`src/rtl/udp_port_splitter_if.sv`:
```
// UDP metadata/data stream bundle shared by the receive engine and the
// per-port application consumers. CH is the number of independent
// valid/ready lanes; the payload fields are shared across lanes.

`ifndef PORT_NUM_W
`define PORT_NUM_W 16
`endif

package udp_port_splitter_pkg;
    typedef struct packed {
        logic [31:0]            src_ip;
        logic [31:0]            dst_ip;
        logic [`PORT_NUM_W-1:0] src_port;
        logic [`PORT_NUM_W-1:0] dst_port;
        logic [15:0]            data_length;
    } udp_info;
endpackage

interface udp_port_splitter_if #(
    parameter int NOC_DATA_W     = 32,
    parameter int NOC_PADBYTES_W = 2,
    parameter int CH             = 1
);
    logic [CH-1:0]                  meta_val;
    udp_port_splitter_pkg::udp_info meta_info;
    logic [CH-1:0]                  meta_rdy;
    logic [CH-1:0]                  data_val;
    logic [NOC_DATA_W-1:0]          data;
    logic                           data_last;
    logic [NOC_PADBYTES_W-1:0]      data_padbytes;
    logic [CH-1:0]                  data_rdy;

    // Producer side of the stream
    modport master (
        output meta_val, meta_info, data_val, data, data_last, data_padbytes,
        input  meta_rdy, data_rdy
    );

    // Consumer side of the stream
    modport slave (
        input  meta_val, meta_info, data_val, data, data_last, data_padbytes,
        output meta_rdy, data_rdy
    );
endinterface

```
`src/rtl/udp_port_splitter.sv`:
```
// N-way UDP receive demultiplexer: steers each packet (one metadata flit plus
// its data beats) to the channel whose table port equals the packet's
// destination port. Unmatched packets are swallowed and counted.

`ifndef PORT_NUM_W
`define PORT_NUM_W 16
`endif

module udp_port_splitter #(
    parameter int NOC_DATA_W     = -1,
    parameter int NOC_PADBYTES   = NOC_DATA_W / 8,
    parameter int NOC_PADBYTES_W = $clog2(NOC_PADBYTES),
    parameter int NUM_DST        = 4,
    parameter logic [`PORT_NUM_W*NUM_DST-1:0] DST_PORTS = '0,
    parameter int DROP_CNT_W     = 32
) (
    input  logic                   clk,
    input  logic                   rst,
    udp_port_splitter_if.slave     src,
    udp_port_splitter_if.master    dst,
    output logic [DROP_CNT_W-1:0]  drop_cnt
);
    localparam int SEL_W = (NUM_DST > 1) ? $clog2(NUM_DST) : 1;

    localparam logic [1:0] IDLE      = 2'd0;
    localparam logic [1:0] META_OUT  = 2'd1;
    localparam logic [1:0] DATA_PASS = 2'd2;
    localparam logic [1:0] DROP      = 2'd3;

    logic [1:0]                     state;
    udp_port_splitter_pkg::udp_info meta_reg;
    logic [SEL_W-1:0]               sel_reg;
    logic [SEL_W-1:0]               sel_nxt;
    logic                           hit;
    logic                           src_rdy;
    logic                           beat_hs;
    logic                           last_hs;
    logic [NUM_DST-1:0]             meta_val_vec;
    logic [NUM_DST-1:0]             data_val_vec;
    logic [NOC_DATA_W-1:0]          beat_data;
    logic [NOC_PADBYTES_W-1:0]      beat_pad;

    // Table lookup: scan downward so the lowest matching index is the one kept
    always_comb begin
        hit     = 1'b0;
        sel_nxt = '0;
        for (int i = NUM_DST - 1; i >= 0; i--) begin
            if (DST_PORTS[i*`PORT_NUM_W +: `PORT_NUM_W] == src.meta_info.dst_port) begin
                hit     = 1'b1;
                sel_nxt = SEL_W'(i);
            end
        end
    end

    // Upstream data ready: follows the selected consumer when passing, always set when dropping
    always_comb begin
        case (state)
            DATA_PASS: src_rdy = dst.data_rdy[sel_reg];
            DROP:      src_rdy = 1'b1;
            default:   src_rdy = 1'b0;
        endcase
    end

    assign beat_hs = src.data_val[0] & src_rdy;
    assign last_hs = beat_hs & src.data_last;

    // Per-channel valids: only the selected lane, and only in its own phase
    always_comb begin
        for (int i = 0; i < NUM_DST; i++) begin
            meta_val_vec[i] = (state == META_OUT) && (sel_reg == SEL_W'(i));
            data_val_vec[i] = (state == DATA_PASS) && (sel_reg == SEL_W'(i)) && src.data_val[0];
        end
    end

    assign src.meta_rdy[0] = (state == IDLE);
    assign src.data_rdy[0] = src_rdy;

    assign beat_data         = src.data;
    assign beat_pad          = src.data_padbytes;
    assign dst.meta_val      = meta_val_vec;
    assign dst.meta_info     = meta_reg;
    assign dst.data_val      = data_val_vec;
    assign dst.data          = beat_data;
    assign dst.data_last     = src.data_last;
    assign dst.data_padbytes = beat_pad;

    // Packet sequencing and drop counting; one packet in flight at a time
    always_ff @(posedge clk) begin
        if (rst) begin
            state    <= IDLE;
            drop_cnt <= '0;
        end else begin
            case (state)
                IDLE: begin
                    if (src.meta_val[0]) begin
                        state <= hit ? META_OUT : DROP;
                    end
                end
                META_OUT: begin
                    if (dst.meta_rdy[sel_reg]) begin
                        state <= DATA_PASS;
                    end
                end
                DATA_PASS: begin
                    if (last_hs) begin
                        state <= IDLE;
                    end
                end
                DROP: begin
                    if (last_hs) begin
                        state    <= IDLE;
                        drop_cnt <= drop_cnt + DROP_CNT_W'(1);
                    end
                end
                default: state <= IDLE;
            endcase
        end
    end

    // Capture metadata and routing choice when a new packet is accepted
    always_ff @(posedge clk) begin
        if (state == IDLE && src.meta_val[0]) begin
            meta_reg <= src.meta_info;
            sel_reg  <= sel_nxt;
        end
    end
endmodule

```
`src/flat_wrapper.sv`:
```
// flat-port wrapper written by rule: the top's interface ports become plain ports
module udp_port_splitter_flat 
#(
    parameter int NOC_DATA_W     = -1,
    parameter int NOC_PADBYTES   = NOC_DATA_W / 8,
    parameter int NOC_PADBYTES_W = $clog2(NOC_PADBYTES),
    parameter int NUM_DST        = 4,
    parameter logic [`PORT_NUM_W*NUM_DST-1:0] DST_PORTS = '0,
    parameter int DROP_CNT_W     = 32
)
  (clk, rst, drop_cnt, src_meta_val, src_meta_info, src_data_val, src_data, src_data_last, src_data_padbytes, src_meta_rdy, src_data_rdy, dst_meta_val, dst_meta_info, dst_data_val, dst_data, dst_data_last, dst_data_padbytes, dst_meta_rdy, dst_data_rdy);
  udp_port_splitter_if #(.NOC_DATA_W(NOC_DATA_W), .NOC_PADBYTES_W(NOC_PADBYTES_W), .CH(1)) src_i ();
  udp_port_splitter_if #(.NOC_DATA_W(NOC_DATA_W), .NOC_PADBYTES_W(NOC_PADBYTES_W), .CH((4))) dst_i ();
  input  logic clk;
  input  logic rst;
  output logic [DROP_CNT_W-1:0] drop_cnt;
  input wire logic [$bits(src_i.meta_val)-1:0] src_meta_val;
  input wire logic [$bits(src_i.meta_info)-1:0] src_meta_info;
  input wire logic [$bits(src_i.data_val)-1:0] src_data_val;
  input wire logic [$bits(src_i.data)-1:0] src_data;
  input wire logic [$bits(src_i.data_last)-1:0] src_data_last;
  input wire logic [$bits(src_i.data_padbytes)-1:0] src_data_padbytes;
  output wire logic [$bits(src_i.meta_rdy)-1:0] src_meta_rdy;
  output wire logic [$bits(src_i.data_rdy)-1:0] src_data_rdy;
  output wire logic [$bits(dst_i.meta_val)-1:0] dst_meta_val;
  output wire logic [$bits(dst_i.meta_info)-1:0] dst_meta_info;
  output wire logic [$bits(dst_i.data_val)-1:0] dst_data_val;
  output wire logic [$bits(dst_i.data)-1:0] dst_data;
  output wire logic [$bits(dst_i.data_last)-1:0] dst_data_last;
  output wire logic [$bits(dst_i.data_padbytes)-1:0] dst_data_padbytes;
  input wire logic [$bits(dst_i.meta_rdy)-1:0] dst_meta_rdy;
  input wire logic [$bits(dst_i.data_rdy)-1:0] dst_data_rdy;
  assign src_i.meta_val = src_meta_val;
  assign src_i.meta_info = src_meta_info;
  assign src_i.data_val = src_data_val;
  assign src_i.data = src_data;
  assign src_i.data_last = src_data_last;
  assign src_i.data_padbytes = src_data_padbytes;
  assign src_meta_rdy = src_i.meta_rdy;
  assign src_data_rdy = src_i.data_rdy;
  assign dst_meta_val = dst_i.meta_val;
  assign dst_meta_info = dst_i.meta_info;
  assign dst_data_val = dst_i.data_val;
  assign dst_data = dst_i.data;
  assign dst_data_last = dst_i.data_last;
  assign dst_data_padbytes = dst_i.data_padbytes;
  assign dst_i.meta_rdy = dst_meta_rdy;
  assign dst_i.data_rdy = dst_data_rdy;
  udp_port_splitter #(.NOC_DATA_W(NOC_DATA_W), .NOC_PADBYTES(NOC_PADBYTES), .NOC_PADBYTES_W(NOC_PADBYTES_W), .NUM_DST(NUM_DST), .DST_PORTS(DST_PORTS), .DROP_CNT_W(DROP_CNT_W)) u_core (.clk(clk), .rst(rst), .src(src_i), .dst(dst_i), .drop_cnt(drop_cnt));
endmodule
```
`config.mk`:
```
export PLATFORM = ihp-sg13g2
export DESIGN_NAME = udp_port_splitter_flat
export DESIGN_NICKNAME = d
export VERILOG_FILES = /design/src/rtl/udp_port_splitter_if.sv /design/src/rtl/udp_port_splitter.sv /design/src/flat_wrapper.sv
export SDC_FILE = /design/constraint.sdc
export NUM_CORES = 1
export LEC_CHECK = 0
export ABC_AREA = 1
export BUFFER_PORTS_ARGS = -buffer_cell sg13g2_buf_2
export CORE_MARGIN = 25
export CORE_UTILIZATION = 40
export DETAILED_ROUTE_END_ITERATION = 8
export GPL_TIMING_DRIVEN = 0
export PLACE_DENSITY = 0.7
export SYNTH_ARGS = -nofsm -noshare
export SYNTH_HDL_FRONTEND = slang
export SYNTH_SLANG_ARGS = --single-unit
```
`constraint.sdc`:
```
create_clock -name clk -period 3.15 [get_ports clk]
set_input_delay 0.7875 -clock clk [delete_from_list [all_inputs] [get_ports clk]]
set_output_delay 0.7875 -clock clk [all_outputs]
set_load 0.05 [all_outputs]
```
==> summary.md, run 1 <==
| Metric | Value |
|---|---|
| CTS root buf | `buf_8` |
| Antenna cells | `0` |
| Crit path depth | `9` |
| Die width | `215 µm` |
| Crit path to | `u_core.drop_cnt[28]` |
| Top FF cell, synth | `dfrbpq_1` |
| P per Cell Area | `421 nW/µm²` |
| Synth top area cells | `dfrbpq_1 66%, mux2_1 16%, nor2_1 2.9%, nor3_1 2.6%, nand2_1 2.5%` |
| Max-fanout violation count | `1` |
| Max-slew headroom | `86.9%` |
| Unrepaired setup endpoints after global routing | `no` |
| Netlist cell types | `24` |
| # IOs | `290` |
| Setup WS post-layout | `0.962 ns` |
| Number of cells on the worst hold path | `2` |
| Max Buffers Root-to-Sink | `3` |
| End of the worst register-to-register path | `u_core.drop_cnt[28]` |
| Resize count post-CTS | `0` |
| Die area | `46300 µm²` |
| Postcts setup bufs | `0` |
| Final Hold Viols | `0` |
| Final non-filler cell total | `997` |
| # Taps | `0` |
| Initial antenna violation count | `0` |
| Total CTS buffers | `49` |
| Max incr delay on CP | `0.34 ns` |
| GP Congestion | `0.590` |
| Largest net degree at the start of global routing | `17` |
| Hold buffers post-CTS | `0` |
| Failing checks | `fanout limit` |
| Htree depth | `5` |
| Die Span Y | `215 µm` |
| Pins Over Slew Limit | `0` |
| Static leakage | `780 nW` |
| Register-to-Register Path Depth | `8` |
| I/O Buffers | `272` |
| Setup Skew | `0.00477 ns` |
| Grt total ovfl | `0` |
| Synth Register Bits | `146` |
| First-pass GRT wire length | `39000 µm` |
| Max FO, Critical Path | `5` |
| Via density | `4.69` |
| GRT Total Usage | `7.76%` |
| Synth Area per Inst | `22.0 µm²` |
| Fmax | `457 MHz` |
| Total number of vias | `4677` |
| CP Cell Sequence | `buf_2, nand2_2, nor3_2, nand4_1, nor3_2, nand4_1, nor3_2, nand4_1, a21oi_1` |
| CTS sink cnt | `146` |
| R2r setup slk | `1.21 ns` |
| Final setup TNS | `0 ns` |
| Worst setup SP type | `input pin` |
| # rows | `43` |
| Initial DRC count | `169` |
| CP Class | `in -> reg` |
| Final period utilization | `69.5%` |
| Area leader, netlist | `dfrbpq_1` |
| Worst EP required | `3.39 ns` |
| HPWL after detailed placement | `22900 µm` |
| Number of global-route vias before repair | `5196` |
| DRC | `0` |
| Seq/Total Area, Yosys | `65.6%` |
| Crit path max-delay cell type | `nand4_1` |
| Area share of the largest cell type after synthesis | `65.6%` |
| Hold Worst Slack | `0.286 ns` |
| Nets | `1115` |
| CP bufs+invs | `1` |
| Final WL | `27500 µm` |
| Hold crit path type | `reg -> reg` |
| Fraction of layout instances using a drive strength above 1 | `33.2%` |
| Mapped Cells | `495` |
| Max Cap Viol | `0` |
| Core area | `26800 µm²` |
| CTS tree | `built` |
| Initial Util | `40.7%` |
| WL/cell | `27.6 µm` |
| Slew at the pin with the worst max-slew slack | `0.329 ns` |
| Post-DRT Antenna Nets | `0` |
| Final setup vio count | `0` |
| Min cycle time layout | `2.19 ns` |
| Layout area overhead | `48.3%` |
| Outcome | `finished with violations` |
| R2r startpoint | `u_core.state[1]` |
| Worst vdd ir | `3.13 mV` |
| Yosys warnings | `1` |
| Worst EP arrival | `2.43 ns` |
| Top cell family by delay on the critical path | `simple AND/OR/NAND/NOR gates` |
| Reg clk slew, reported paths | `0.03 ns` |
| Crit. End Element | `flip-flop` |
| Post-Place Cells | `934` |
| Drt pass-1 iters | `4` |
| Crit path launch | `src_data_val` |
| Mapped cell area | `10900 µm²` |
| Place WS | `0.567 ns` |
| Clock latency on the worst-skew pair | `0.37 ns` |
-- routing by layer --
layer	share of wire (%)	global-route usage [%]	up-vias	wire length [µm]
Metal5	0	0	-	0
Metal4	0.77	0	0	213
Metal3	48	13.2	21	13200
Metal2	51	18.3	2054	14100
Metal1	-	-	2602	-
-- cell usage in the layout, fill, tap and decap left out, types with 2 or more instances in the layout --
cell and n:
and2_1 3, tielo 6, buf_2 272, a21oi_1 9
o21ai_1 18, nor3_2 5, buf_16 16, nand2_1 37
nor2b_1 7, dfrbpq_1 146, nand2_2 2, mux2_1 96
nor2_1 44, buf_8 33, inv_1 59, tiehi 146
nor4_1 2, nand4_1 10, buf_1 46, nor3_1 31
nand3_1 3
-- stage by stage --
| step | instance area, µm² | utilization [%] | power [mW] |
|---|---|---|---|
| after global placement | 14500 | 54.0 | 4.63 |
| after CTS | 16200 | 60.4 | 6.85 |
| final | 16200 | 60.4 | 6.80 |
| after detailed placement | 14600 | 54.5 | 4.67 |
| after floorplan | 12000 | - | 4.14 |
| after global routing | 16200 | 60.4 | 7.03 |
-- Yosys cell counts, types with 2 or more instances --
library cell	n
nand2_2	2
nor2_1	44
nor2b_1	7
nor4_1	2
and2_1	3
nand3_1	3
o21ai_1	18
nand4_1	10
mux2_1	96
nor3_1	31
nand2_1	37
dfrbpq_1	146
a21oi_1	9
nor3_2	5
buf_1	29
inv_1	45
-- layout make-up --
| class | instances | area, µm² |
|---|---|---|
| buffer | 29 | 210 |
| inverter | 46 | 256 |
| sequential | 146 | 7150 |
| fill | 1389 | 10600 |
| clock buffer | 49 | 1500 |
| timing repair buffer | 289 | 2590 |
| tie | 152 | 1100 |
| multi-input combinational | 272 | 3270 |
| clock inverter | 14 | 76.2 |
-- logic make-up (layout without fill, tap and decap cells) --
kind of cell    count (synthesis)  count (layout)  synth area share, %
simple gates                  147             147                 11.5
compound gates                 29              29                 2.50
mux                            96              96                 16.0
flops                         146             146                 65.6
buf+inv                        75             427                 4.28
other cells                     2             152                0.133
-- report_power, final --
part | switching, mW | internal [mW] | total [mW]
clock | 0.644 | 1.52 | 2.16
combinational | 1.01 | 0.488 | 1.50
sequential | 0.123 | 3.02 | 3.14
-- worst min-delay path, stage by stage (launching register included) --
cell and delay, ns:
dfrbpq_1 0.17, nand2_1 0.04, o21ai_1 0.04
-- flip-flops by register name (all words and copies together) (netlist names) --
register / count
u_core.dst.meta_info: 112
u_core.state: 2
u_core.drop_cnt: 32
-- worst min-delay path by stage --
stage,from,to,slack (ns)
3_5_place_dp,u_core.dst.meta_info[19],u_core.dst.meta_info[19],0.28
3_3_place_gp,u_core.dst.meta_info[17],u_core.dst.meta_info[17],0.28
2_1_floorplan,u_core.state[0],u_core.state[0],0.38
6_report,u_core.dst.meta_info[19],u_core.dst.meta_info[19],0.29
5_1_grt,u_core.dst.meta_info[23],u_core.dst.meta_info[23],0.30
4_1_cts,u_core.dst.meta_info[19],u_core.dst.meta_info[19],0.29
No activity file was read; power rests on OpenSTA's default activity.
==> inputs of run 2 (changes only) <==
Settings changed: ABC_AREA 1 to 0, PLACE_DENSITY 0.7 to 0.69.
Clock period 3.15 ns to 2.2 ns, I/O delays scaled along.
==> run 2 against run 1 <==
Net effect: the flow still finishes with violations (fanout limit); non-clock buffer count is 13 higher; sequential share of layout area is 1.2 points lower; worst setup slack got worse by 0.45 ns; cell count fell by 2.4%; routed wire length rose by 1.8%; first-iteration DRC count decreased by 11%; count of clock-buffer cells in the layout stayed put; power is 36% higher; synthesized cell count decreased by 5.5%; die area increased by 2.9%; clock skew up 0.0027 ns; utilization decreased by 0.82 points; critical endpoint is now u_core.drop_cnt[27]; largest cell class unchanged.
==> summary.md, run 2 <==
| Metric | Value |
|---|---|
| Hold crit path type | `reg -> reg` |
| Postcts setup bufs | `0 (unchanged)` |
| Max Buffers Root-to-Sink | `3 (unchanged)` |
| Post-DRT Antenna Nets | `0 (unchanged)` |
| Synth Area per Inst | `24.2 µm² (+9.8%)` |
| Max FO, Critical Path | `8 (+3)` |
| Total number of vias | `4704 (+0.58%)` |
| Hold buffers post-CTS | `0 (unchanged)` |
| Commonest non-fill, non-tap cell in the layout | `buf_2` |
| Initial antenna violation count | `0 (unchanged)` |
| I/O Buffers | `271 (-0.37%)` |
| Main combinational cell family by area after synthesis | `multiplexers` |
| Mapped cell area | `11300 µm² (+3.8%)` |
| Outcome | `finished with violations` |
| Max-slew headroom | `87.4% (+0.49 points)` |
| Die area | `47600 µm² (+2.9%)` |
| # Taps | `0 (unchanged)` |
| Max-fanout violation count | `1 (unchanged)` |
| End of the worst register-to-register path | `u_core.drop_cnt[27]` |
| DRC | `0 (unchanged)` |
| CTS sink cnt | `146 (unchanged)` |
| GRT Total Usage | `7.67% (-0.084 points)` |
| R2r startpoint | `u_core.drop_cnt[5]` |
| Via density | `4.83 (+3.1%)` |
| Most common cell in the synthesized netlist | `dfrbpq_1` |
| Top cells by count, synth | `146 x dfrbpq_1, 128 x mux2_1, 28 x nor2_1` |
| Largest net degree at the start of global routing | `17 (unchanged)` |
| Max Cap Viol | `0 (unchanged)` |
| First-pass GRT wire length | `39700 µm (+1.8%)` |
| Xor/xnor share of the synthesized area | `1.03% (+1.0 points)` |
| # rows | `44 (+2.3%)` |
| Final setup vio count | `0 (unchanged)` |
| Power Total | `9.25 mW (+36%)` |
| Total CTS buffers | `49 (unchanged)` |
| Drt pass-1 iters | `4 (unchanged)` |
| Pins Over Slew Limit | `0 (unchanged)` |
| HPWL after detailed placement | `23300 µm (+1.6%)` |
| Setup Skew | `0.00750 ns (+0.00273 ns)` |
| Max FFs per register | `112 (unchanged)` |
| Initial DRC count | `150 (-11%)` |
| Wire length on Metal3 | `12800 µm (-2.9%)` |
| CTS tree | `built` |
| Final WL | `28000 µm (+1.8%)` |
| Nets | `1091 (-2.2%)` |
| Placed Instance Area | `15000 µm² (+3.0%)` |
| Hold path start | `u_core.dst.meta_info[72]` |
| Seq/Total Area, Yosys | `63.2% (-2.4 points)` |
| Layout Utilization | `59.6% (-0.82 points)` |
| # IOs | `290 (unchanged)` |
| R2r setup slk | `0.51 ns (-0.70 ns)` |
| Final Hold Viols | `0 (unchanged)` |
| Synth Register Bits | `146 (unchanged)` |
| Post-Place Cells | `910 (-2.6%)` |
| FILL cells | `1443 (+3.9%)` |
| Register-to-Register Path Depth | `8 (unchanged)` |
| Area share of the largest cell type after synthesis | `63.2% (-2.4 points)` |
| Design area | `16600 µm² (+2.7%)` |
| Final setup TNS | `0 ns (unchanged)` |
| Min cycle time layout | `1.69 ns` |
| Synth top area cells | `dfrbpq_1 63%, mux2_1 21%, nor2_1 1.8%, buf_1 1.7%, nor2b_1 1.3%` |
| Netlist cell types | `32 (+33%)` |
| Antenna cells | `0 (unchanged)` |
| Metal2 Routed Length | `15000 µm (+5.9%)` |
| Yosys warnings | `1 (unchanged)` |
| Final non-filler cell total | `973 (-2.4%)` |
| Slew at the pin with the worst max-slew slack | `0.317 ns (-0.0122 ns)` |
| Reg clk slew, reported paths | `0.03 ns (about the same)` |
| P per Cell Area | `557 nW/µm² (+32%)` |
| Die width | `218 µm (+1.5%)` |
| Metal4 Routed Length | `257 µm (+21%)` |
| Clock latency on the worst-skew pair | `0.37 ns (about the same)` |
| Core area | `27900 µm² (+4.1%)` |
| Layout area overhead | `46.6%` |
| Initial Util | `40.6% (-0.11 points)` |
| Die Span Y | `218 µm (+1.5%)` |
| Static leakage | `827 nW (+6.0%)` |
| CP Class | `reg -> reg` |
| CTS root buf | `buf_8` |
| Fmax | `593 MHz` |
| GP Congestion | `0.586 (-0.61%)` |
| Simple-gate share of the synthesized area | `9.83% (-1.7 points)` |
| Worst setup SP type | `flip-flop` |
| Place WS | `0.242 ns (-0.325 ns)` |
| Crit. End Element | `flip-flop` |
| Setup WS post-layout | `0.512 ns (-0.449 ns)` |
| Resize count post-CTS | `0 (unchanged)` |
| Unrepaired setup endpoints after global routing | `no` |
| Worst EP required | `2.45 ns (-0.94 ns)` |
| WL/cell | `28.8 µm (+4.3%)` |
| Number of cells on the worst hold path | `1 (-1)` |
| Mapped Cells | `468 (-5.5%)` |
| Fraction of layout instances using a drive strength above 1 | `34.5% (+1.3 points)` |
| Top FF cell, synth | `dfrbpq_1` |
| Worst vdd ir | `4.61 mV (+47%)` |
| Worst EP arrival | `1.94 ns (-0.49 ns)` |
| Area leader, netlist | `dfrbpq_1` |
| Hold Worst Slack | `0.313 ns (+0.0273 ns)` |
| Failing checks | `fanout limit` |
| Compound-Gate Fraction of Synth Area | `1.65% (-0.85 points)` |
| Htree depth | `5 (unchanged)` |
| Multiplexer share of the synthesized area | `20.5% (+4.5 points)` |
| Commonest non-fill, non-tap cells in the layout | `279 x buf_2, 146 x dfrbpq_1, 146 x tiehi, 128 x mux2_1, 47 x buf_1` |
| Max Used Layer | `Metal4` |
| Number of global-route vias before repair | `5157 (-0.75%)` |
| Hold path endpoint | `u_core.dst.meta_info[72]` |
| Final period utilization | `76.7%` |
| Grt total ovfl | `0 (unchanged)` |
==> run 2: cell families (layout without fill, tap and decap cells) <==
logic type / count (synthesis) / after routing
DFF: 146 / 146
muxes: 128 / 128
and+or+nand+nor: 117 / 117
buffers and inverters: 47 / 402
AOI/OAI and AO/OA: 20 / 20
xor gates and xnor gates: 8 / 8
other: 2 / 152
==> run 2: worst max path at each step <==
stage / from / endpoint / slack [ns]
after CTS: u_core.drop_cnt[5] / u_core.drop_cnt[28] / 0.51
after detailed placement: src_data_last / u_core.drop_cnt[31] / 0.24
after floorplan: src_data_last / u_core.drop_cnt[31] / 0.69
after global placement: src_data_last / u_core.drop_cnt[31] / 0.48
final: u_core.drop_cnt[5] / u_core.drop_cnt[27] / 0.51
after global routing: u_core.drop_cnt[5] / u_core.drop_cnt[28] / 0.34
==> run 2: layer usage <==
metal   GRT usage [%]  vias to the layer above
Metal1              -                     2592
Metal2           18.7                     2081
Metal3           12.6                       31
Metal4              0                        0
Metal5              0                        -
==> run 2: area by class of cell <==
class | instances | area [µm²] | area share (%)
clock buffer | 49 | 1500 | 9.06
sequential | 146 | 7150 | 43.1
inverter | 8 | 43.5 | 0.262
multi-input combinational | 273 | 3740 | 22.5
buffer | 39 | 370 | 2.23
clock inverter | 14 | 76.2 | 0.459
tie | 152 | 1100 | 6.65
timing repair buffer | 292 | 2610 | 15.7
==> run 2: power by group <==
| part | internal, mW | total [mW] | switching, mW |
|---|---|---|---|
| Sequential | 4.18 | 4.33 | 0.152 |
| Clock | 2.17 | 3.10 | 0.927 |
| Combinational | 0.624 | 1.82 | 1.19 |
| Total | 6.97 | 9.25 | 2.27 |
==> run 2: critical path, stage by stage (launching register included) <==
cell and delay [ns]:
dfrbpq_1 0.24, nand4_1 0.25, or4_1 0.26, buf_4 0.09, buf_1 0.16, buf_8 0.12, buf_1 0.15, nor3_2 0.12
mux2_1 0.18
==> inputs of run 3 (changes only) <==
Settings changed: ABC_AREA 0 to 1, PLACE_DENSITY 0.69 to 0.7.
Clock period 2.2 ns to 1.7 ns, I/O delays scaled along.
==> run 3 against run 2 <==
Net effect: the flow still finishes with violations (fanout limit); worst hold slack lost 0.066 ns; worst setup slack lost 0.35 ns; maximum frequency grew 9.9%; critical endpoint unchanged.
==> summary.md, run 3 (synthesis results as in run 1) <==
| Metric | Value |
|---|---|
| R2r setup slk | `0.16 ns (-0.35 ns)` |
| Initial DRC count | `175 (+17%)` |
| Max-fanout violation count | `1 (unchanged)` |
| Nets | `1122 (+2.8%)` |
| # rows | `43 (-2.3%)` |
| Commonest non-fill, non-tap cells in the layout | `273 x buf_2, 146 x dfrbpq_1, 146 x tiehi, 96 x mux2_1, 59 x inv_1` |
| Top cell family by delay on the critical path | `simple AND/OR/NAND/NOR gates` |
| Final WL | `27500 µm (-1.7%)` |
| Largest net degree at the start of global routing | `17 (unchanged)` |
| Failing checks | `fanout limit` |
| Die Span Y | `215 µm (-1.4%)` |
| Total number of vias | `4740 (+0.77%)` |
| Layout area overhead | `48.9%` |
| FILL cells | `1365 (-5.4%)` |
| Worst EP arrival | `1.78 ns (-0.16 ns)` |
| CP bufs+invs | `1 (-3)` |
| Number of cells on the worst hold path | `2 (+1)` |
| Initial Util | `40.7% (+0.11 points)` |
| R2r startpoint | `u_core.state[1]` |
| Clock latency on the worst-skew pair | `0.37 ns (about the same)` |
| Hold buffers post-CTS | `0 (unchanged)` |
| Drt pass-1 iters | `4 (unchanged)` |
| Die width | `215 µm (-1.4%)` |
| GRT Total Usage | `7.67% (about the same)` |
| Htree depth | `5 (unchanged)` |
| CTS tree | `built` |
| GP Congestion | `0.589 (+0.44%)` |
| Post-DRT Antenna Nets | `0 (unchanged)` |
| Max incr delay on CP | `0.22 ns (-0.04 ns)` |
| Register-to-Register Path Depth | `11 (+3)` |
| Min cycle time layout | `1.54 ns (-0.151 ns)` |
| Max Cap Viol | `0 (unchanged)` |
| Power Total | `12.6 mW (+36%)` |
| Antenna cells | `0 (unchanged)` |
| Total CTS buffers | `49 (unchanged)` |
| Pins Over Slew Limit | `0 (unchanged)` |
| I/O Buffers | `272 (+0.37%)` |
| Hold crit path type | `in -> reg` |
| Placed Instance Area | `14600 µm² (-2.9%)` |
| Most frequent CP cell | `nor3_2` |
| Reg clk slew, reported paths | `0.03 ns (about the same)` |
| Final Hold Viols | `0 (unchanged)` |
| Outcome | `finished with violations` |
| Crit. End Element | `flip-flop` |
| Setup Skew | `0.00661 ns (-0.000888 ns)` |
| Worst EP required | `1.94 ns (-0.51 ns)` |
| Static leakage | `779 nW (-5.7%)` |
| Grt total ovfl | `0 (unchanged)` |
| Final setup vio count | `0 (unchanged)` |
| Die area | `46300 µm² (-2.8%)` |
| Worst vdd ir | `11.0 mV (+140%)` |
| CTS sink cnt | `146 (unchanged)` |
| Final period utilization | `90.4% (+14 points)` |
| Via density | `4.72 (-2.3%)` |
| Fraction of layout instances using a drive strength above 1 | `33.3% (-1.3 points)` |
| P per Cell Area | `777 nW/µm² (+39%)` |
| DRC | `0 (unchanged)` |
| Number of global-route vias before repair | `5130 (-0.52%)` |
| Worst setup SP type | `flip-flop` |
| Core area | `26800 µm² (-4.0%)` |
| Design area | `16200 µm² (-2.2%)` |
| Unrepaired setup endpoints after global routing | `no` |
| Hold path start | `src_meta_info[13]` |
| First-pass GRT wire length | `38200 µm (-3.8%)` |
| End of the worst register-to-register path | `u_core.drop_cnt[27]` |
| CTS root buf | `buf_8` |
| Commonest non-fill, non-tap cell in the layout | `buf_2` |
| HPWL after detailed placement | `22900 µm (-1.9%)` |
| Max FFs per register | `112 (unchanged)` |
| Max Buffers Root-to-Sink | `3 (unchanged)` |
| WL/cell | `27.4 µm (-4.7%)` |
| Max FO, Critical Path | `5 (-3)` |
| CP Cell Sequence | `nand2_2, nor3_2, nand4_1, nor3_2, nand4_1, buf_4, nor2_2, nand2_2, nor3_2, nor2_1, nor2_1` |
| # Taps | `0 (unchanged)` |
| Hold path endpoint | `u_core.dst.meta_info[13]` |
| Fmax | `651 MHz (+9.9%)` |
| Max-slew headroom | `89.2% (+1.8 points)` |
| CP Class | `reg -> reg` |
| Crit path max-delay cell type | `dfrbpq_1` |
| Initial antenna violation count | `0 (unchanged)` |
| # IOs | `290 (unchanged)` |
| Slew at the pin with the worst max-slew slack | `0.271 ns (-0.0458 ns)` |
-- run 3: cell count changes in the layout (fill, tap and decap cells not counted), sizes merged, moves of 5 or more --
cell / before / now
and4: 5 / 0
buf: 380 / 374
inv: 22 / 60
mux2: 128 / 96
nand2: 13 / 39
nor2: 28 / 45
nor2b: 16 / 8
nor3: 12 / 36
nor4: 8 / 2
o21ai: 9 / 18
or3: 6 / 0
xor2: 6 / 0
-- run 3: through the flow --
stage	cells	setup TNS, ns	hold WS [ns]	utilization, %	worst slack [ns]
4_1_cts	999	0	0.215	60.5	0.0517
2_1_floorplan	645	-0.0403	0.375	-	-0.0212
3_5_place_dp	934	-7.59	0.280	54.5	-0.478
3_3_place_gp	917	-3.51	0.278	54.0	-0.463
6_report	1004	0	0.248	60.7	0.164
5_1_grt	1004	0	0.206	60.7	0.0142
-- run 3: repair_timing --
action / 4_1_cts / 5_1_grt
setup buffers: 2 / 5
gates resized for setup: 0 / 2
endpoints found under the setup margin: 8 / 23
pin swaps: 2 / 4
-- run 3: per-layer routing --
metal | vias to the layer above | global-route usage (%) | wire (µm) | part of all wire, %
Metal5 | - | 0 | 66 | 0.24
Metal4 | 2 | 0 | 105 | 0.38
Metal3 | 22 | 13.4 | 13500 | 49
Metal2 | 2092 | 17.6 | 13900 | 50
Metal1 | 2624 | - | - | -
-- run 3: cell type report --
class	count	area, µm²	area share [%]
Timing Repair Buffer	296	2650	16.3
Tie cell	152	1100	6.80
Clock buffer	49	1500	9.27
Buffer	29	210	1.30
Multi-Input combinational cell	272	3280	20.2
Clock inverter	14	76.2	0.469
Inverter	46	256	1.58
Sequential cell	146	7150	44.1
-- run 3: worst max path at each step --
stage / depth (start not counted) / from / slack (ns) / end
after floorplan: 10 / src_data_last / -0.02 / u_core.drop_cnt[27]
after global placement: 9 / src_data_val / -0.46 / u_core.drop_cnt[28]
after detailed placement: 10 / src_data_val / -0.48 / u_core.drop_cnt[27]
after CTS: 9 / u_core.state[1] / 0.05 / u_core.drop_cnt[28]
after global routing: 10 / u_core.drop_cnt[3] / 0.01 / u_core.drop_cnt[27]
final: 11 / u_core.state[1] / 0.16 / u_core.drop_cnt[27]
-- run 3: power breakdown --
group	switching (mW)	internal, mW
combinational	1.88	0.906
clock	1.20	2.81
sequential	0.224	5.59
